==> config.mk <==
export PLATFORM = ihp-sg13g2
export DESIGN_NAME = econet_tx_sequencer
export DESIGN_NICKNAME = d
export VERILOG_FILES = /design/src/rtl/econet_tx_sequencer.sv
export SDC_FILE = /design/constraint.sdc
export NUM_CORES = 1
export LEC_CHECK = 0
export BUFFER_PORTS_ARGS = -buffer_cell sg13g2_buf_2
export CORE_ASPECT_RATIO = 0.75
export CORE_MARGIN = 20
export CORE_UTILIZATION = 30
export DETAILED_ROUTE_END_ITERATION = 7
export SLEW_MARGIN = 15
export SYNTH_ARGS = -nofsm -noshare
export SYNTH_HDL_FRONTEND = slang
export SYNTH_SLANG_ARGS = --single-unit
==> constraint.sdc <==
create_clock -name netclk -period 1.4 [get_ports netclk]
set_clock_uncertainty 0.1 [all_clocks]
set_input_delay 0.07 -clock netclk [delete_from_list [all_inputs] [get_ports netclk]]
set_output_delay 0.07 -clock netclk [all_outputs]
set_load 0.005 [all_outputs]
==> src/rtl/econet_tx_sequencer.sv <==
// ---------------------------------------------------------------------------
// econet_tx_sequencer
//   Sequences one four-way transmit handshake (scout -> ack -> data -> ack)
//   on the shared serial line. Carrier sense and ack detection come from the
//   rx_deframer outputs; the transmit framer is driven with start pulses and
//   the outcome is reported to the host side as a done or fail pulse.
//
//   Optional feature macro: ECONET_BCAST_EN
//     defined   : a request with xfer_bcast=1 sends a single scout-format
//                 frame and completes on its tx_done (no ack wait, no retry).
//     undefined : xfer_bcast is ignored; every request is a four-way handshake.
//
// Ports
//   netclk      in   line bit clock
//   reset       in   asynchronous, active-high
//   xfer_req    in   level request, sampled only in IDLE
//   xfer_bcast  in   broadcast flag, sampled with xfer_req
//   line_idle   in   rx_deframer idle
//   rx_complete in   rx_deframer frame_complete (rising edge = frame event)
//   rx_valid    in   rx_deframer frame_valid (qualifies a frame event)
//   rx_abort    in   rx_deframer frame_abort (rising edge = abort event)
//   tx_done     in   framer pulse: closing flag of current frame sent
//   tx_start    out  one-cycle pulse: framer begins a frame
//   tx_sel      out  frame select with tx_start: 0 = scout, 1 = data
//   busy        out  high in every state except IDLE
//   xfer_done   out  one-cycle pulse: handshake completed
//   xfer_fail   out  one-cycle pulse: handshake failed
//   fail_code   out  01 scout unacked, 10 data unacked; held until next request
// ---------------------------------------------------------------------------
module econet_tx_sequencer #(
    parameter int LINE_IDLE_CYC = 16,
    parameter int ACK_TIMEOUT   = 2048,
    parameter int MAX_RETRY     = 3,
    parameter int CNT_W         = 12
) (
    input  logic       netclk,
    input  logic       reset,
    input  logic       xfer_req,
    input  logic       xfer_bcast,
    input  logic       line_idle,
    input  logic       rx_complete,
    input  logic       rx_valid,
    input  logic       rx_abort,
    input  logic       tx_done,
    output logic       tx_start,
    output logic       tx_sel,
    output logic       busy,
    output logic       xfer_done,
    output logic       xfer_fail,
    output logic [1:0] fail_code
);

    localparam int RTY_W = (MAX_RETRY < 2) ? 1 : $clog2(MAX_RETRY + 1);

    localparam logic [CNT_W-1:0] IDLE_MAX = CNT_W'(LINE_IDLE_CYC);
    localparam logic [CNT_W-1:0] TMO_LAST = CNT_W'(ACK_TIMEOUT - 1);
    localparam logic [RTY_W-1:0] RTY_MAX  = RTY_W'(MAX_RETRY);

    typedef enum logic [2:0] {
        S_IDLE,
        S_WAIT_LINE,
        S_SCOUT,
        S_ACK1,
        S_DATA,
        S_ACK2
    } state_t;

    state_t           state;
    state_t           state_nxt;
    logic [CNT_W-1:0] idle_cnt;
    logic [CNT_W-1:0] timer;
    logic [RTY_W-1:0] retry_cnt;
    logic             complete_d;
    logic             abort_d;

    logic             frame_ev;
    logic             abort_ev;
    logic             ack;
    logic             nak;
    logic             line_ready;
    logic             timeout;
    logic             retry_ok;
    logic             in_ack;
    logic             bcast_mode;

    logic             accept;
    logic             retry_inc;
    logic [1:0]       fail_set;

    // Event decode: an abort in the same cycle as a valid frame spoils the ack.
    assign frame_ev   = rx_complete & ~complete_d;
    assign abort_ev   = rx_abort & ~abort_d;
    assign ack        = frame_ev & rx_valid & ~abort_ev;
    assign nak        = (frame_ev & ~rx_valid) | abort_ev;
    assign line_ready = (idle_cnt == IDLE_MAX);
    assign timeout    = (timer == TMO_LAST);
    assign retry_ok   = (retry_cnt < RTY_MAX);
    assign in_ack     = (state == S_ACK1) || (state == S_ACK2);

`ifdef ECONET_BCAST_EN
    logic bcast_q;

    always_ff @(posedge netclk or posedge reset) begin
        if (reset) begin
            bcast_q <= 1'b0;
        end else if (accept) begin
            bcast_q <= xfer_bcast;
        end
    end

    assign bcast_mode = bcast_q;
`else
    logic unused_bcast;

    assign unused_bcast = xfer_bcast;
    assign bcast_mode   = 1'b0;
`endif

    // State register
    always_ff @(posedge netclk or posedge reset) begin
        if (reset) begin
            state <= S_IDLE;
        end else begin
            state <= state_nxt;
        end
    end

    // Next-state logic. In the ack states an ack is tested first, so an
    // event arriving in the timeout cycle takes precedence over the timeout.
    always_comb begin
        state_nxt = state;
        case (state)
            S_IDLE:      if (xfer_req)   state_nxt = S_WAIT_LINE;
            S_WAIT_LINE: if (line_ready) state_nxt = S_SCOUT;
            S_SCOUT:     if (tx_done)    state_nxt = bcast_mode ? S_IDLE : S_ACK1;
            S_ACK1: begin
                if (ack) begin
                    state_nxt = S_DATA;
                end else if (nak || timeout) begin
                    state_nxt = retry_ok ? S_WAIT_LINE : S_IDLE;
                end
            end
            S_DATA:      if (tx_done)    state_nxt = S_ACK2;
            S_ACK2:      if (ack || nak || timeout) state_nxt = S_IDLE;
            default:     state_nxt = S_IDLE;
        endcase
    end

    // Output logic (Mealy: pulses coincide with the transition cycle)
    always_comb begin
        tx_start  = 1'b0;
        tx_sel    = 1'b0;
        busy      = (state != S_IDLE);
        xfer_done = 1'b0;
        xfer_fail = 1'b0;
        fail_set  = 2'b00;
        retry_inc = 1'b0;
        accept    = 1'b0;
        case (state)
            S_IDLE: accept = xfer_req;
            S_WAIT_LINE: begin
                if (line_ready) begin
                    tx_start = 1'b1;
                    tx_sel   = 1'b0;
                end
            end
            S_SCOUT: begin
                if (tx_done && bcast_mode) begin
                    xfer_done = 1'b1;
                end
            end
            S_ACK1: begin
                if (ack) begin
                    tx_start = 1'b1;
                    tx_sel   = 1'b1;
                end else if (nak || timeout) begin
                    if (retry_ok) begin
                        retry_inc = 1'b1;
                    end else begin
                        xfer_fail = 1'b1;
                        fail_set  = 2'b01;
                    end
                end
            end
            S_ACK2: begin
                if (ack) begin
                    xfer_done = 1'b1;
                end else if (nak || timeout) begin
                    xfer_fail = 1'b1;
                    fail_set  = 2'b10;
                end
            end
            default: ;
        endcase
    end

    // Counters, edge-detect history and held status
    always_ff @(posedge netclk or posedge reset) begin
        if (reset) begin
            idle_cnt   <= '0;
            timer      <= '0;
            retry_cnt  <= '0;
            complete_d <= 1'b0;
            abort_d    <= 1'b0;
            fail_code  <= 2'b00;
        end else begin
            complete_d <= rx_complete;
            abort_d    <= rx_abort;

            if (!line_idle) begin
                idle_cnt <= '0;
            end else if (idle_cnt != IDLE_MAX) begin
                idle_cnt <= idle_cnt + CNT_W'(1);
            end

            // Timer counts only while staying in an ack state; leaving on
            // timeout at TMO_LAST means it never wraps.
            if (in_ack && (state_nxt == state)) begin
                timer <= timer + CNT_W'(1);
            end else begin
                timer <= '0;
            end

            if (accept) begin
                retry_cnt <= '0;
            end else if (retry_inc) begin
                retry_cnt <= retry_cnt + RTY_W'(1);
            end

            if (accept) begin
                fail_code <= 2'b00;
            end else if (xfer_fail) begin
                fail_code <= fail_set;
            end
        end
    end

endmodule

==> run summary, run 1 <==
The wire length of the first global-routing pass is 6850 um. The worst register-to-register path begins at timer[3]$_DFF_PP0_. The kind of start point of the critical path is a flop. The clock transition at the registers of the reported paths is 0.04 ns. The net count after synthesis came out at 179. Among all cell types in the netlist, the one instantiated most often is sg13g2_dfrbpq_1. Setup repair after global routing could not meet its margin everywhere. The number of buffers inserted by port buffering came out at 14.

The largest fanout on the critical path came out at 4. The flow ran to the end, and the final reports show no timing, DRC or antenna violations. The design draws 1.92 mW.

Internal power comes to 1.61 mW. The floorplan step defined a core boundary enclosing 0.00954 mm2. The total wire length is 4260 um. The number of standard cells in the layout, taps in and fillers out is 219. The die covers 0.0195 mm2. The routed via count came out at 1240. In the global route stage, overall resource usage came out at 3.16%.

Routability-driven placement finished with a final weighted congestion of 0.503. Among all flip-flop cells after synthesis, the most frequent one is sg13g2_dfrbpq_1. The worst hold-check path type is input pin to flop.

Setup violations remaining at the end of the flow were counted as 0. The TritonCTS clock tree is done. The mean area per synthesized cell came out at 17.5 um2. The tapcell count came out at 0.

The first TritonRoute pass finished after 4 iterations. The number of inserted filler cells in the final layout is 591. The cell class contributing the biggest share of worst-path delay is simple AND/OR/NAND/NOR gates. After synthesis, the most frequently instantiated cells are 33 x sg13g2_dfrbpq_1, 21 x sg13g2_nor2_1, 15 x sg13g2_and2_1. The peak supply drop is 2260 uV. Of the post-synthesis cell area, the dominant cell type holds 54.4%. In the final design database the tool counted 223 nets. The number of buffer and inverter stages on the critical path came out at 2.

The antenna diode count is 0. The number of design-rule violations left by the first detailed-router iteration is 28. The root buffer cell chosen for the clock tree is sg13g2_buf_4. The via density per instance came out at 5.66.

The headroom to the max-slew limit is 91.5%. The final routed wire length divided by cell count is 19.5 um. The arrival time at the worst endpoint is 1.15 ns. The initial standard-cell utilization of the core is 31.1%. The final HPWL from detailed placement came out at 3100 um. Combinational logic burns 5.9% of the power. The part of the Yosys area used for sequential elements came out at 54.4%. sg13g2_dfrbpq_1 takes more of the synthesized area than any other cell. Yosys attributes the largest share of cell area to sg13g2_dfrbpq_1 54%, sg13g2_xnor2_1 6.8%, sg13g2_nor2_1 5.1%, sg13g2_and2_1 4.6%, sg13g2_xor2_1 3.9%. The data required time of the critical path came out at 1.23 ns. After synthesis the cells add up to 0.00297 mm2. The routed design could run at a clock period as short as 1.32 ns. The part of the cycle the worst path needs is 94.4%. The netlist uses 26 different library cells. The number of pins with negative max-slew slack in the final report was 0. The total overflow reported by the global router is 0. The synthesized flop and latch total is 33. On the critical path, the stage with the largest delay is an instance of sg13g2_nor4_2. Walking the worst path, the cells encountered are nand4_1 > nor4_2 > a21oi_2 > buf_2 > nor2_2 > buf_2.

The share of synthesized cell area in and, or, nand and nor gates came out at 27.7%. The layout overhead on the synthesized area came out at 16.7%. The number of hold violations in the final report was 0. The Metal3 wirelength from detailed routing came out at 2000 um. The largest incremental delay on the critical path came out at 0.23 ns. The type of the worst setup path is flop to output port.

The number of global-route vias before repair came out at 1243. Of the total power, the share spent switching nets is 15.9%. Summing all flip-flop and latch instances after layout gives 0.00162 mm2.

The number of antenna violations at the first check in global routing came out at 0. The wire length on Metal4 is 30 um. The max-fanout violation count was 0. The clock net in this run drives a total of 33 sinks. The Metal2 wire length is 2230 um. Measured on the finished design, the core utilization comes to 36.3%.

The total clock buffers created by CTS is 9. STA classifies the critical path endpoint as an output port. Among the stages of the critical path, the cell type that occurs most often is sg13g2_buf_2. The die outline height came out at 126 um. After detailed routing, the number of remaining DRC violations is 0. The proportion of layout cells with a drive suffix above 1 is 16.9%. The post-route antenna net violation count came out at 0.

After Yosys synthesis, XOR and XNOR cells account for 10.8% of the synthesized area. The floorplan has 22 rows. The buffer levels on the longest clock path is 2. The power density over the cells came out at 554 mW/mm2.

The area taken by multi-input logic gates came out at 0.00131 mm2. The net switching power of the design came out at 0.305 mW. The number of instances in the synthesized netlist is 170. The level count of the clock H-tree is 3. The highest attainable clock frequency is 756 MHz. The pin count of the biggest net entering global routing came out at 9.

For this run, the number of Yosys warnings is 1. The count of boundary I/O pins is 16. The reported max-cap violation count came out at 0. The part of the power in registers is 69.4%. The mux contribution to synthesized area came out at 0%. The synthesized netlist devotes 5.07% of its cell area to compound gates. By area, the combinational part of the netlist is dominated by simple AND/OR/NAND/NOR gates.

The source-to-sink clock delay at the later pin of the worst-skew pair came out at 0.21 ns. The leakage component of the power is 398 nW. From left edge to right edge, the die measures 155 um. The placed cell count came out at 192. The transition time at the pin with the least slew margin came out at 0.213 ns.

The clock network fraction of total power came out at 24.7%. The hold path startpoint is xfer_req. Tracing the worst setup path back leads to its startpoint at timer[3]$_DFF_PP0_.
[power groups by stage]
stage	registers [mW]	logic [mW]	clock network, mW
6_report	1.33	0.113	0.474
5_1_grt	1.34	0.124	0.526
4_1_cts	1.33	0.111	0.492
3_5_place_dp	1.35	0.104	0
3_3_place_gp	1.35	0.104	0
2_1_floorplan	1.34	0.0661	0
[per-layer routing]
| layer | up-vias | share of wire [%] | GRT usage, % |
|---|---|---|---|
| Metal5 | - | 0 | 0 |
| Metal4 | 0 | 0.70 | 0 |
| Metal3 | 6 | 47 | 5.62 |
| Metal2 | 535 | 52 | 7.18 |
| Metal1 | 699 | - | - |
[cells by family after synthesis]
| group | after synthesis |
|---|---|
| simple gates | 91 |
| flops | 33 |
| xor+xnor | 22 |
| compound gates | 15 |
| buf+inv | 9 |
[timing repair]
action	in CTS	in global routing
pin swaps	3	6
hold buffers	4	0
endpoints found under the setup margin	1	10
setup buffers	2	5
hold endpoints to repair	9	0
resized for setup	1	7
[area by class of cell]
class,count,share of cell area (%)
clock buffer,9,3.77
timing repair buffer,37,9.74
sequential,33,46.9
clock inverter,7,1.10
multi-input combinational,128,37.7
inverter,5,0.785
[stage by stage]
| step | setup TNS (ns) | hold WS (ns) | instance area [um2] | setup slack, ns |
|---|---|---|---|---|
| 2_1_floorplan | 0 | 0.00223 | 2970 | 0.104 |
| 3_3_place_gp | 0 | 0.0699 | 3160 | 0.122 |
| 3_5_place_dp | 0 | 0.0724 | 3160 | 0.101 |
| 4_1_cts | 0 | 0.0497 | 3410 | 0.0140 |
| 5_1_grt | -0.0566 | 0.0621 | 3470 | -0.0328 |
| 6_report | 0 | 0.0573 | 3470 | 0.0777 |
[placed cells by master (no fill, tap or decap)]
cell / Yosys / routed
sg13g2_a21oi_1: 1 / 1
sg13g2_a21oi_2: 1 / 1
sg13g2_a221oi_1: 1 / 1
sg13g2_a22oi_1: 2 / 2
sg13g2_and2_1: 15 / 15
sg13g2_and3_1: 2 / 2
sg13g2_and4_1: 3 / 3
sg13g2_buf_1: 2 / 15
sg13g2_buf_2: 2 / 18
sg13g2_buf_4: 0 / 9
sg13g2_dfrbpq_1: 33 / 29
sg13g2_dfrbpq_2: 0 / 4
sg13g2_dlygate4sd3_1: 0 / 4
sg13g2_inv_1: 5 / 12
sg13g2_nand2_1: 14 / 14
sg13g2_nand2b_1: 4 / 4
sg13g2_nand3_1: 11 / 11
sg13g2_nand4_1: 6 / 6
sg13g2_nor2_1: 21 / 20
sg13g2_nor2_2: 0 / 1
sg13g2_nor2b_1: 3 / 3
sg13g2_nor3_1: 2 / 2
sg13g2_nor4_1: 4 / 3
sg13g2_nor4_2: 1 / 2
sg13g2_o21ai_1: 10 / 10
sg13g2_or2_1: 2 / 2
sg13g2_or2_2: 2 / 2
sg13g2_or3_1: 1 / 1
sg13g2_xnor2_1: 14 / 14
sg13g2_xor2_1: 8 / 8
[sequential cells by signal, indices dropped and copies added, names as in the netlist]
| register | flops |
|---|---|
| idle_cnt | 12 |
| timer | 12 |
| state | 3 |
| fail_code | 2 |
| retry_cnt | 2 |
| abort_d | 1 |
| complete_d | 1 |
[worst paths after layout]
kind	endpoint	slack (ns)	cells after the start
max in group asynchronous	timer[1]$_DFF_PP0_	0.76	4
min	retry_cnt[0]$_DFFE_PP0P_	0.06	3
min in group asynchronous	idle_cnt[4]$_DFFE_PP0P_	0.09	2
min reg2reg	fail_code[1]$_DFFE_PP0P_	0.20	2
max	xfer_fail	0.08	6
max reg2reg	retry_cnt[0]$_DFFE_PP0P_	0.09	6
[worst min-delay path, stage by stage]
cell and delay, ns:
sg13g2_buf_2 0.06, sg13g2_nor2b_1 0.09, sg13g2_a221oi_1 0.09
(Power assumes the default switching activity.)
==> inputs of run 2 (changes only) <==
- REMOVE_ABC_BUFFERS: unset -> 1
==> run 2 against run 1 <==
Fmax increased by 2.5%. Utilization fell by 0.40 points. Register-to-register slack better by 0.02 ns. Final cell count decreased by 1.4%. Wire length grew 0.42%. Critical path type unchanged. Critical endpoint unchanged. Largest cell class unchanged. Largest power group unchanged.
==> run summary, run 2 (same netlist as run 1, synthesis figures left out) <==
The number of buffers inserted by port buffering is 14 (unchanged). The post-route antenna net violation count is 0 (unchanged). The number of nets at the end of the flow is 220 (was 223). The total cell area at the placement stage was 0.00315 mm2 (was 0.00316 mm2).

The kind of start point of the critical path is a flop (unchanged). The final HPWL from detailed placement is 3130 um (was 3100 um). The placement-stage worst setup slack is 0.0967 ns (was 0.101 ns). The max-fanout violation count is 0 (unchanged). The die area is 0.0195 mm2 (unchanged). The pin count of the biggest net entering global routing is 9 (unchanged). The terminus of the critical flop-to-flop path was retry_cnt[0]$_DFFE_PP0P_ (unchanged). The number of hold violations in the final report is 0 (unchanged). The clock net sink count is 33 (unchanged).

The TritonCTS clock tree is done (unchanged). The number of inserted filler cells in the final layout came out at 624 (was 591). The number of antenna violations at the first check in global routing is 0 (unchanged). The setup slack of the worst register-to-register path was 0.11 ns (was 0.09 ns). The overall global routing resource usage is 3.25% (was 3.16%). Commonest non-fill, non-tap cells in the layout: 33 x sg13g2_dfrbpq_1, 21 x sg13g2_nor2_1, 15 x sg13g2_and2_1, 15 x sg13g2_buf_2, 15 x sg13g2_buf_1 (was 29 x sg13g2_dfrbpq_1, 20 x sg13g2_nor2_1, 18 x sg13g2_buf_2). The endpoint kind of the worst setup timing path is an output port (unchanged). The buffer levels on the longest clock path is 2 (unchanged). The power density over the cells is 560 mW/mm2 (was 554 mW/mm2). The floorplan die width is 155 um (unchanged). The peak supply drop is 4950 uV (was 2260 uV). The reported max-cap violation count came out at 0 (unchanged).

The count of unresolved DRC violations after routing came out at 0 (unchanged). The die outline height came to 126 um (unchanged). The startpoint of the worst-slack reg-to-reg timing path is timer[4]$_DFF_PP0_ (was timer[3]$_DFF_PP0_). The number of design-rule violations left by the first detailed-router iteration came to 32 (was 28). The data required time of the critical path was 1.23 ns (about the same). The level count of the clock H-tree came out at 3 (unchanged). The highest attainable clock frequency was 775 MHz (was 756 MHz). The worst hold-check path type is input pin to asynchronous set/reset pin (was input pin to flop). The total non-filler cell area in the finished layout is 0.00343 mm2 (was 0.00347 mm2). The layout overhead on the synthesized area came out at 15.4% (was 16.7%). The post-layout total power is 1.92 mW (about the same). The total number of placement rows came to 22 (unchanged). The part of the cycle the worst path needs is 92.2% (was 94.4%). The routed via count came out at 1195 (was 1240). The routability congestion estimate came out at 0.461 (was 0.503). The count of cells along the worst register-to-register path came out at 5 (was 6). The total wire length is 4280 um (was 4260 um). The clock transition at the registers of the reported paths is 0.04 ns (about the same). The final period demand of the worst path was 1.29 ns (was 1.32 ns). The number of global-route vias before repair is 1310 (was 1243). The worst-case hold slack came out at 0.0570 ns (was 0.0573 ns). The final routed wire length divided by cell count is 19.8 um (was 19.5 um). The wire length of the first global-routing pass is 7160 um (was 6850 um).

The via density per instance is 5.53 (was 5.66). The leakage component of the power was 393 nW (was 398 nW). The proportion of layout cells with a drive suffix above 1 came to 13.4% (was 16.9%).

The total clock buffers created by CTS came out at 9 (unchanged). Largest registers: idle_cnt: 12 flops, timer: 12 flops, state: 3 flops (unchanged). The final worst setup slack came out at 0.110 ns (was 0.0777 ns). The number of pins with negative max-slew slack in the final report came out at 0 (unchanged).

The cell at the root of the clock tree is sg13g2_buf_4 (unchanged). The type of the worst setup path is flop to output port (unchanged). The antenna diode count came out at 0 (unchanged). The tapcell count is 0 (unchanged).

The transition time at the pin with the least slew margin came out at 0.220 ns (was 0.213 ns). The count of boundary I/O pins is 16 (unchanged). The number of standard cells in the layout, taps in and fillers out is 216 (was 219). The number of failing setup endpoints in the final timing report is 0 (unchanged). The startpoint of the worst setup timing path was timer[4]$_DFF_PP0_ (was timer[3]$_DFF_PP0_).

The final-layout setup total negative slack is 0 ns (unchanged). The headroom to the max-slew limit came to 91.2% (was 91.5%). The most common library cell in the layout ignoring fill and taps is sg13g2_dfrbpq_1 (unchanged).

The largest fanout on the critical path came out at 5 (was 4). The final design utilization is 35.9% (was 36.3%). The core outline area came to 0.00954 mm2 (unchanged). The initial standard-cell utilization of the core came to 31.1% (unchanged). The arrival time at the worst endpoint is 1.12 ns (was 1.15 ns). The placed cell count came to 192 (unchanged).

The total overflow reported by the global router is 0 (unchanged). Run status: finished clean (unchanged). The source-to-sink clock delay at the later pin of the worst-skew pair is 0.21 ns (about the same). The number of search-and-repair iterations in the first detailed-routing pass came to 4 (unchanged).
run 2: how the worst max path moves through the flow:
| stage | end | cells past startpoint | slack, ns |
|---|---|---|---|
| 2_1_floorplan | retry_cnt[0]$_DFFE_PP0P_ | 5 | 0.10 |
| 3_3_place_gp | fail_code[1]$_DFFE_PP0P_ | 6 | 0.12 |
| 3_5_place_dp | retry_cnt[0]$_DFFE_PP0P_ | 5 | 0.1 |
| 4_1_cts | xfer_fail | 5 | 0.06 |
| 5_1_grt | xfer_fail | 5 | -0.005 |
| 6_report | xfer_fail | 5 | 0.11 |
run 2: cell type report:
type	instances	area, um2	area share (%)
Sequential cell	33	1620	47.2
Multi-Input combinational cell	128	1300	38.1
Clock buffer	9	131	3.81
Inverter	5	27.2	0.794
Clock inverter	7	38.1	1.11
Timing Repair Buffer	34	310	9.05
run 2: timing repair:
action                                  4_1_cts  5_1_grt
endpoints found under the hold margin         8        0
gates resized for setup                       0        1
setup buffers                                 0        4
endpoints found under the setup margin        0        3
hold buffers                                  4        0
run 2: layer usage:
metal	share of wire, %	wire, um	global-route usage, %	vias to the layer above
Metal4	0.96	41	0	0
Metal3	43	1830	5.64	9
Metal2	56	2410	7.59	497
Metal5	0	0	0	-
Metal1	-	-	-	689
run 2: power by group:
group          switching (mW)  internal, mW
combinational          0.0574        0.0513
sequential             0.0234          1.31
clock                   0.227         0.250
total                   0.308          1.61
run 2: worst max-delay path: stages (launching register included):
cell and delay, ns:
sg13g2_dfrbpq_1 0.21, sg13g2_nand3_1 0.17, sg13g2_nor4_2 0.22, sg13g2_a21oi_2 0.13, sg13g2_nor2_1 0.08, sg13g2_buf_2 0.08
==> inputs of run 3 (changes only) <==
- PLACE_DENSITY_LB_ADDON: unset -> 0.12
==> run 3 against run 2 <==
Hold slack better by 0.0083 ns. Non-clock buffer count increased by 7. Flip-flop and latch count unchanged. Total power is 0.85% higher. First-iteration DRC count is 38% higher. Critical path depth is 2 higher. Fmax is 2.7% lower. Global-route usage is 0.35 points higher. Sequential power hardly changed. Via count is 9.0% higher. Clock power grew 2%. Sequential share of layout area is 0.71 points lower. Critical path type is now flop to flop. Critical endpoint is now fail_code[1]$_DFFE_PP0P_.
==> run summary, run 3 (same netlist as run 1, synthesis figures left out) <==
Run status: finished clean (unchanged). The Metal3 wirelength from detailed routing came out at 2230 um (was 1830 um). Commonest non-fill, non-tap cells in the layout: 25 x sg13g2_dfrbpq_1, 20 x sg13g2_nor2_1, 20 x sg13g2_buf_1 (was 33 x sg13g2_dfrbpq_1, 21 x sg13g2_nor2_1, 15 x sg13g2_and2_1, 15 x sg13g2_buf_2, 15 x sg13g2_buf_1).

The clock net sink count came to 33 (unchanged). The startpoint of the worst-slack reg-to-reg timing path is timer[9]$_DFF_PP0_ (was timer[4]$_DFF_PP0_). The largest fanout on the critical path came out at 5 (unchanged). The highest attainable clock frequency is 754 MHz (was 775 MHz). The wire length on Metal4 is 62 um (was 41 um). The hold path startpoint is xfer_req. The transition time at the pin with the least slew margin is 0.238 ns (was 0.220 ns).

The number of failing setup endpoints in the final timing report came out at 0 (unchanged). The cell at the root of the clock tree is sg13g2_buf_4 (unchanged). The type of the worst setup path is flop to flop (was flop to output port).

The number of nets at the end of the flow is 227 (was 220). The antenna diode count came out at 0 (unchanged). The post-route antenna net violation count came out at 0 (unchanged).

The count of boundary I/O pins was 16 (unchanged). The total overflow reported by the global router was 0 (unchanged). The final-layout setup total negative slack came out at 0 ns (unchanged).

The peak supply drop came out at 3450 uV (was 4950 uV). The tapcell count was 0 (unchanged). The final HPWL from detailed placement came out at 3460 um (was 3130 um). The number of buffers inserted by port buffering came out at 14 (unchanged). Largest registers: idle_cnt: 12 flops, timer: 12 flops, state: 3 flops (unchanged). The proportion of layout cells with a drive suffix above 1 is 18.4% (was 13.4%). The headroom to the max-slew limit came out at 90.5% (was 91.2%). The count of unresolved DRC violations after routing came out at 0 (unchanged). The die area came out at 0.0195 mm2 (unchanged). The total clock buffers created by CTS came to 9 (unchanged).

The routability congestion estimate came out at 0.480 (was 0.461). The worst hold path terminates at retry_cnt[0]$_DFFE_PP0P_. The number of global-route vias before repair came to 1377 (was 1310). The initial standard-cell utilization of the core is 31.1% (unchanged). The wire length of the first global-routing pass came out at 7830 um (was 7160 um).

The number of design-rule violations left by the first detailed-router iteration came to 44 (was 32). The count of cells along the worst register-to-register path came to 7 (was 5). The layout overhead on the synthesized area is 18.2% (was 15.4%). The leakage component of the power is 388 nW (was 393 nW).

The routed via count came out at 1302 (was 1195). The TritonCTS clock tree is done (unchanged). The most common library cell in the layout ignoring fill and taps is sg13g2_dfrbpq_1 (unchanged). The arrival time at the worst endpoint is 1.31 ns (was 1.12 ns). The overall global routing resource usage is 3.60% (was 3.25%). The part of the cycle the worst path needs came out at 94.8% (was 92.2%). The data required time of the critical path is 1.39 ns (was 1.23 ns).

The core outline area came out at 0.00954 mm2 (unchanged). The level count of the clock H-tree came out at 3 (unchanged). The via density per instance came out at 5.84 (was 5.53).

The floorplan die width came to 155 um (unchanged). The final routed wire length divided by cell count is 22.2 um (was 19.8 um). The terminus of the critical flop-to-flop path is fail_code[1]$_DFFE_PP0P_ (was retry_cnt[0]$_DFFE_PP0P_).

The number of inserted filler cells in the final layout is 626 (was 624). The setup slack of the worst register-to-register path is 0.07 ns (was 0.11 ns). The number of search-and-repair iterations in the first detailed-routing pass is 4 (unchanged). The total number of placement rows is 22 (unchanged). The Metal2 wire length came out at 2640 um (was 2410 um). The final period demand of the worst path is 1.33 ns (was 1.29 ns).

The buffer levels on the longest clock path is 2 (unchanged). The final worst setup slack came out at 0.0731 ns (was 0.110 ns). The die outline height is 126 um (unchanged). The pin count of the biggest net entering global routing came out at 9 (unchanged).

The worst hold-check path type is input pin to flop (was input pin to asynchronous set/reset pin). The worst hold path was traced through 3 stages. The source-to-sink clock delay at the later pin of the worst-skew pair was 0.22 ns (was 0.21 ns). The clock transition at the registers of the reported paths was 0.04 ns (about the same).

The max-fanout violation count is 0 (unchanged). The kind of start point of the critical path is a flop (unchanged). The power density over the cells came out at 551 mW/mm2 (was 560 mW/mm2). The number of hold violations in the final report was 0 (unchanged). The placement-stage worst setup slack came out at 0.0925 ns (was 0.0967 ns). The endpoint kind of the worst setup timing path is a flop (was output port). The number of antenna violations at the first check in global routing came to 0 (unchanged). The reported max-cap violation count is 0 (unchanged).

The total wire length came to 4940 um (was 4280 um). The number of pins with negative max-slew slack in the final report is 0 (unchanged).
[run 3: changes by cell type in the layout (fill, tap and decap cells not counted), sizes merged]
| cell | previous run | this run |
|---|---|---|
| buf | 39 | 46 |
[run 3: per-layer routing]
layer / track usage, % / vias to the layer above / share of wire [%]
Metal5: 0 / - / 0
Metal2: 8.64 / 596 / 54
Metal4: 0 / 0 / 1.3
Metal3: 6.07 / 9 / 45
Metal1: - / 697 / -
[run 3: where the power goes]
part | switching (mW) | total, mW | internal (mW)
clock | 0.236 | 0.487 | 0.250
sequential | 0.0239 | 1.33 | 1.31
combinational | 0.0600 | 0.114 | 0.0541
total | 0.320 | 1.94 | 1.61
[run 3: cell type report]
type	instances	area (um2)	share of cell area, %
inverter	5	27.2	0.775
sequential	33	1630	46.5
multi-input combinational	128	1320	37.6
clock buffer	9	131	3.72
clock inverter	7	38.1	1.09
timing repair buffer	41	365	10.4
[run 3: repair_timing]
item                       in CTS  in global routing
setup endpoints to repair       1                  5
setup buffers                   3                  9
pin swaps                       3                  7
hold endpoints to repair        7                  0
hold buffers                    4                  0
gates resized for setup         3                  8
[run 3: metrics by stage]
stage	total power, mW	hold slack (ns)	instances	area, um2	util, %
2_1_floorplan	1.41	0.00223	166	2940	-
3_3_place_gp	1.45	0.0690	191	3150	33.0
3_5_place_dp	1.45	0.0712	191	3150	33.0
4_1_cts	1.95	0.0555	214	3410	35.8
5_1_grt	2.01	0.0607	223	3510	36.8
6_report	1.94	0.0653	223	3510	36.8
[run 3: how the worst max path moves through the flow]
stage	from	to	slack [ns]	depth (start not counted)
2_1_floorplan	timer[0]$_DFF_PP0_	retry_cnt[0]$_DFFE_PP0P_	0.10	5
3_3_place_gp	timer[0]$_DFF_PP0_	retry_cnt[0]$_DFFE_PP0P_	0.09	6
3_5_place_dp	timer[0]$_DFF_PP0_	retry_cnt[0]$_DFFE_PP0P_	0.09	6
4_1_cts	idle_cnt[4]$_DFFE_PP0P_	tx_start	0.0007	6
5_1_grt	idle_cnt[4]$_DFFE_PP0P_	tx_start	-0.01	6
6_report	timer[9]$_DFF_PP0_	fail_code[1]$_DFFE_PP0P_	0.07	7
[run 3: critical path, cell delays in order, from the launching register on]
cell and delay [ns]:
sg13g2_dfrbpq_2 0.19, sg13g2_nand4_1 0.17, sg13g2_nor4_2 0.22, sg13g2_a21oi_2 0.10
sg13g2_buf_2 0.09, sg13g2_buf_2 0.10, sg13g2_or2_2 0.14, sg13g2_a22oi_1 0.08
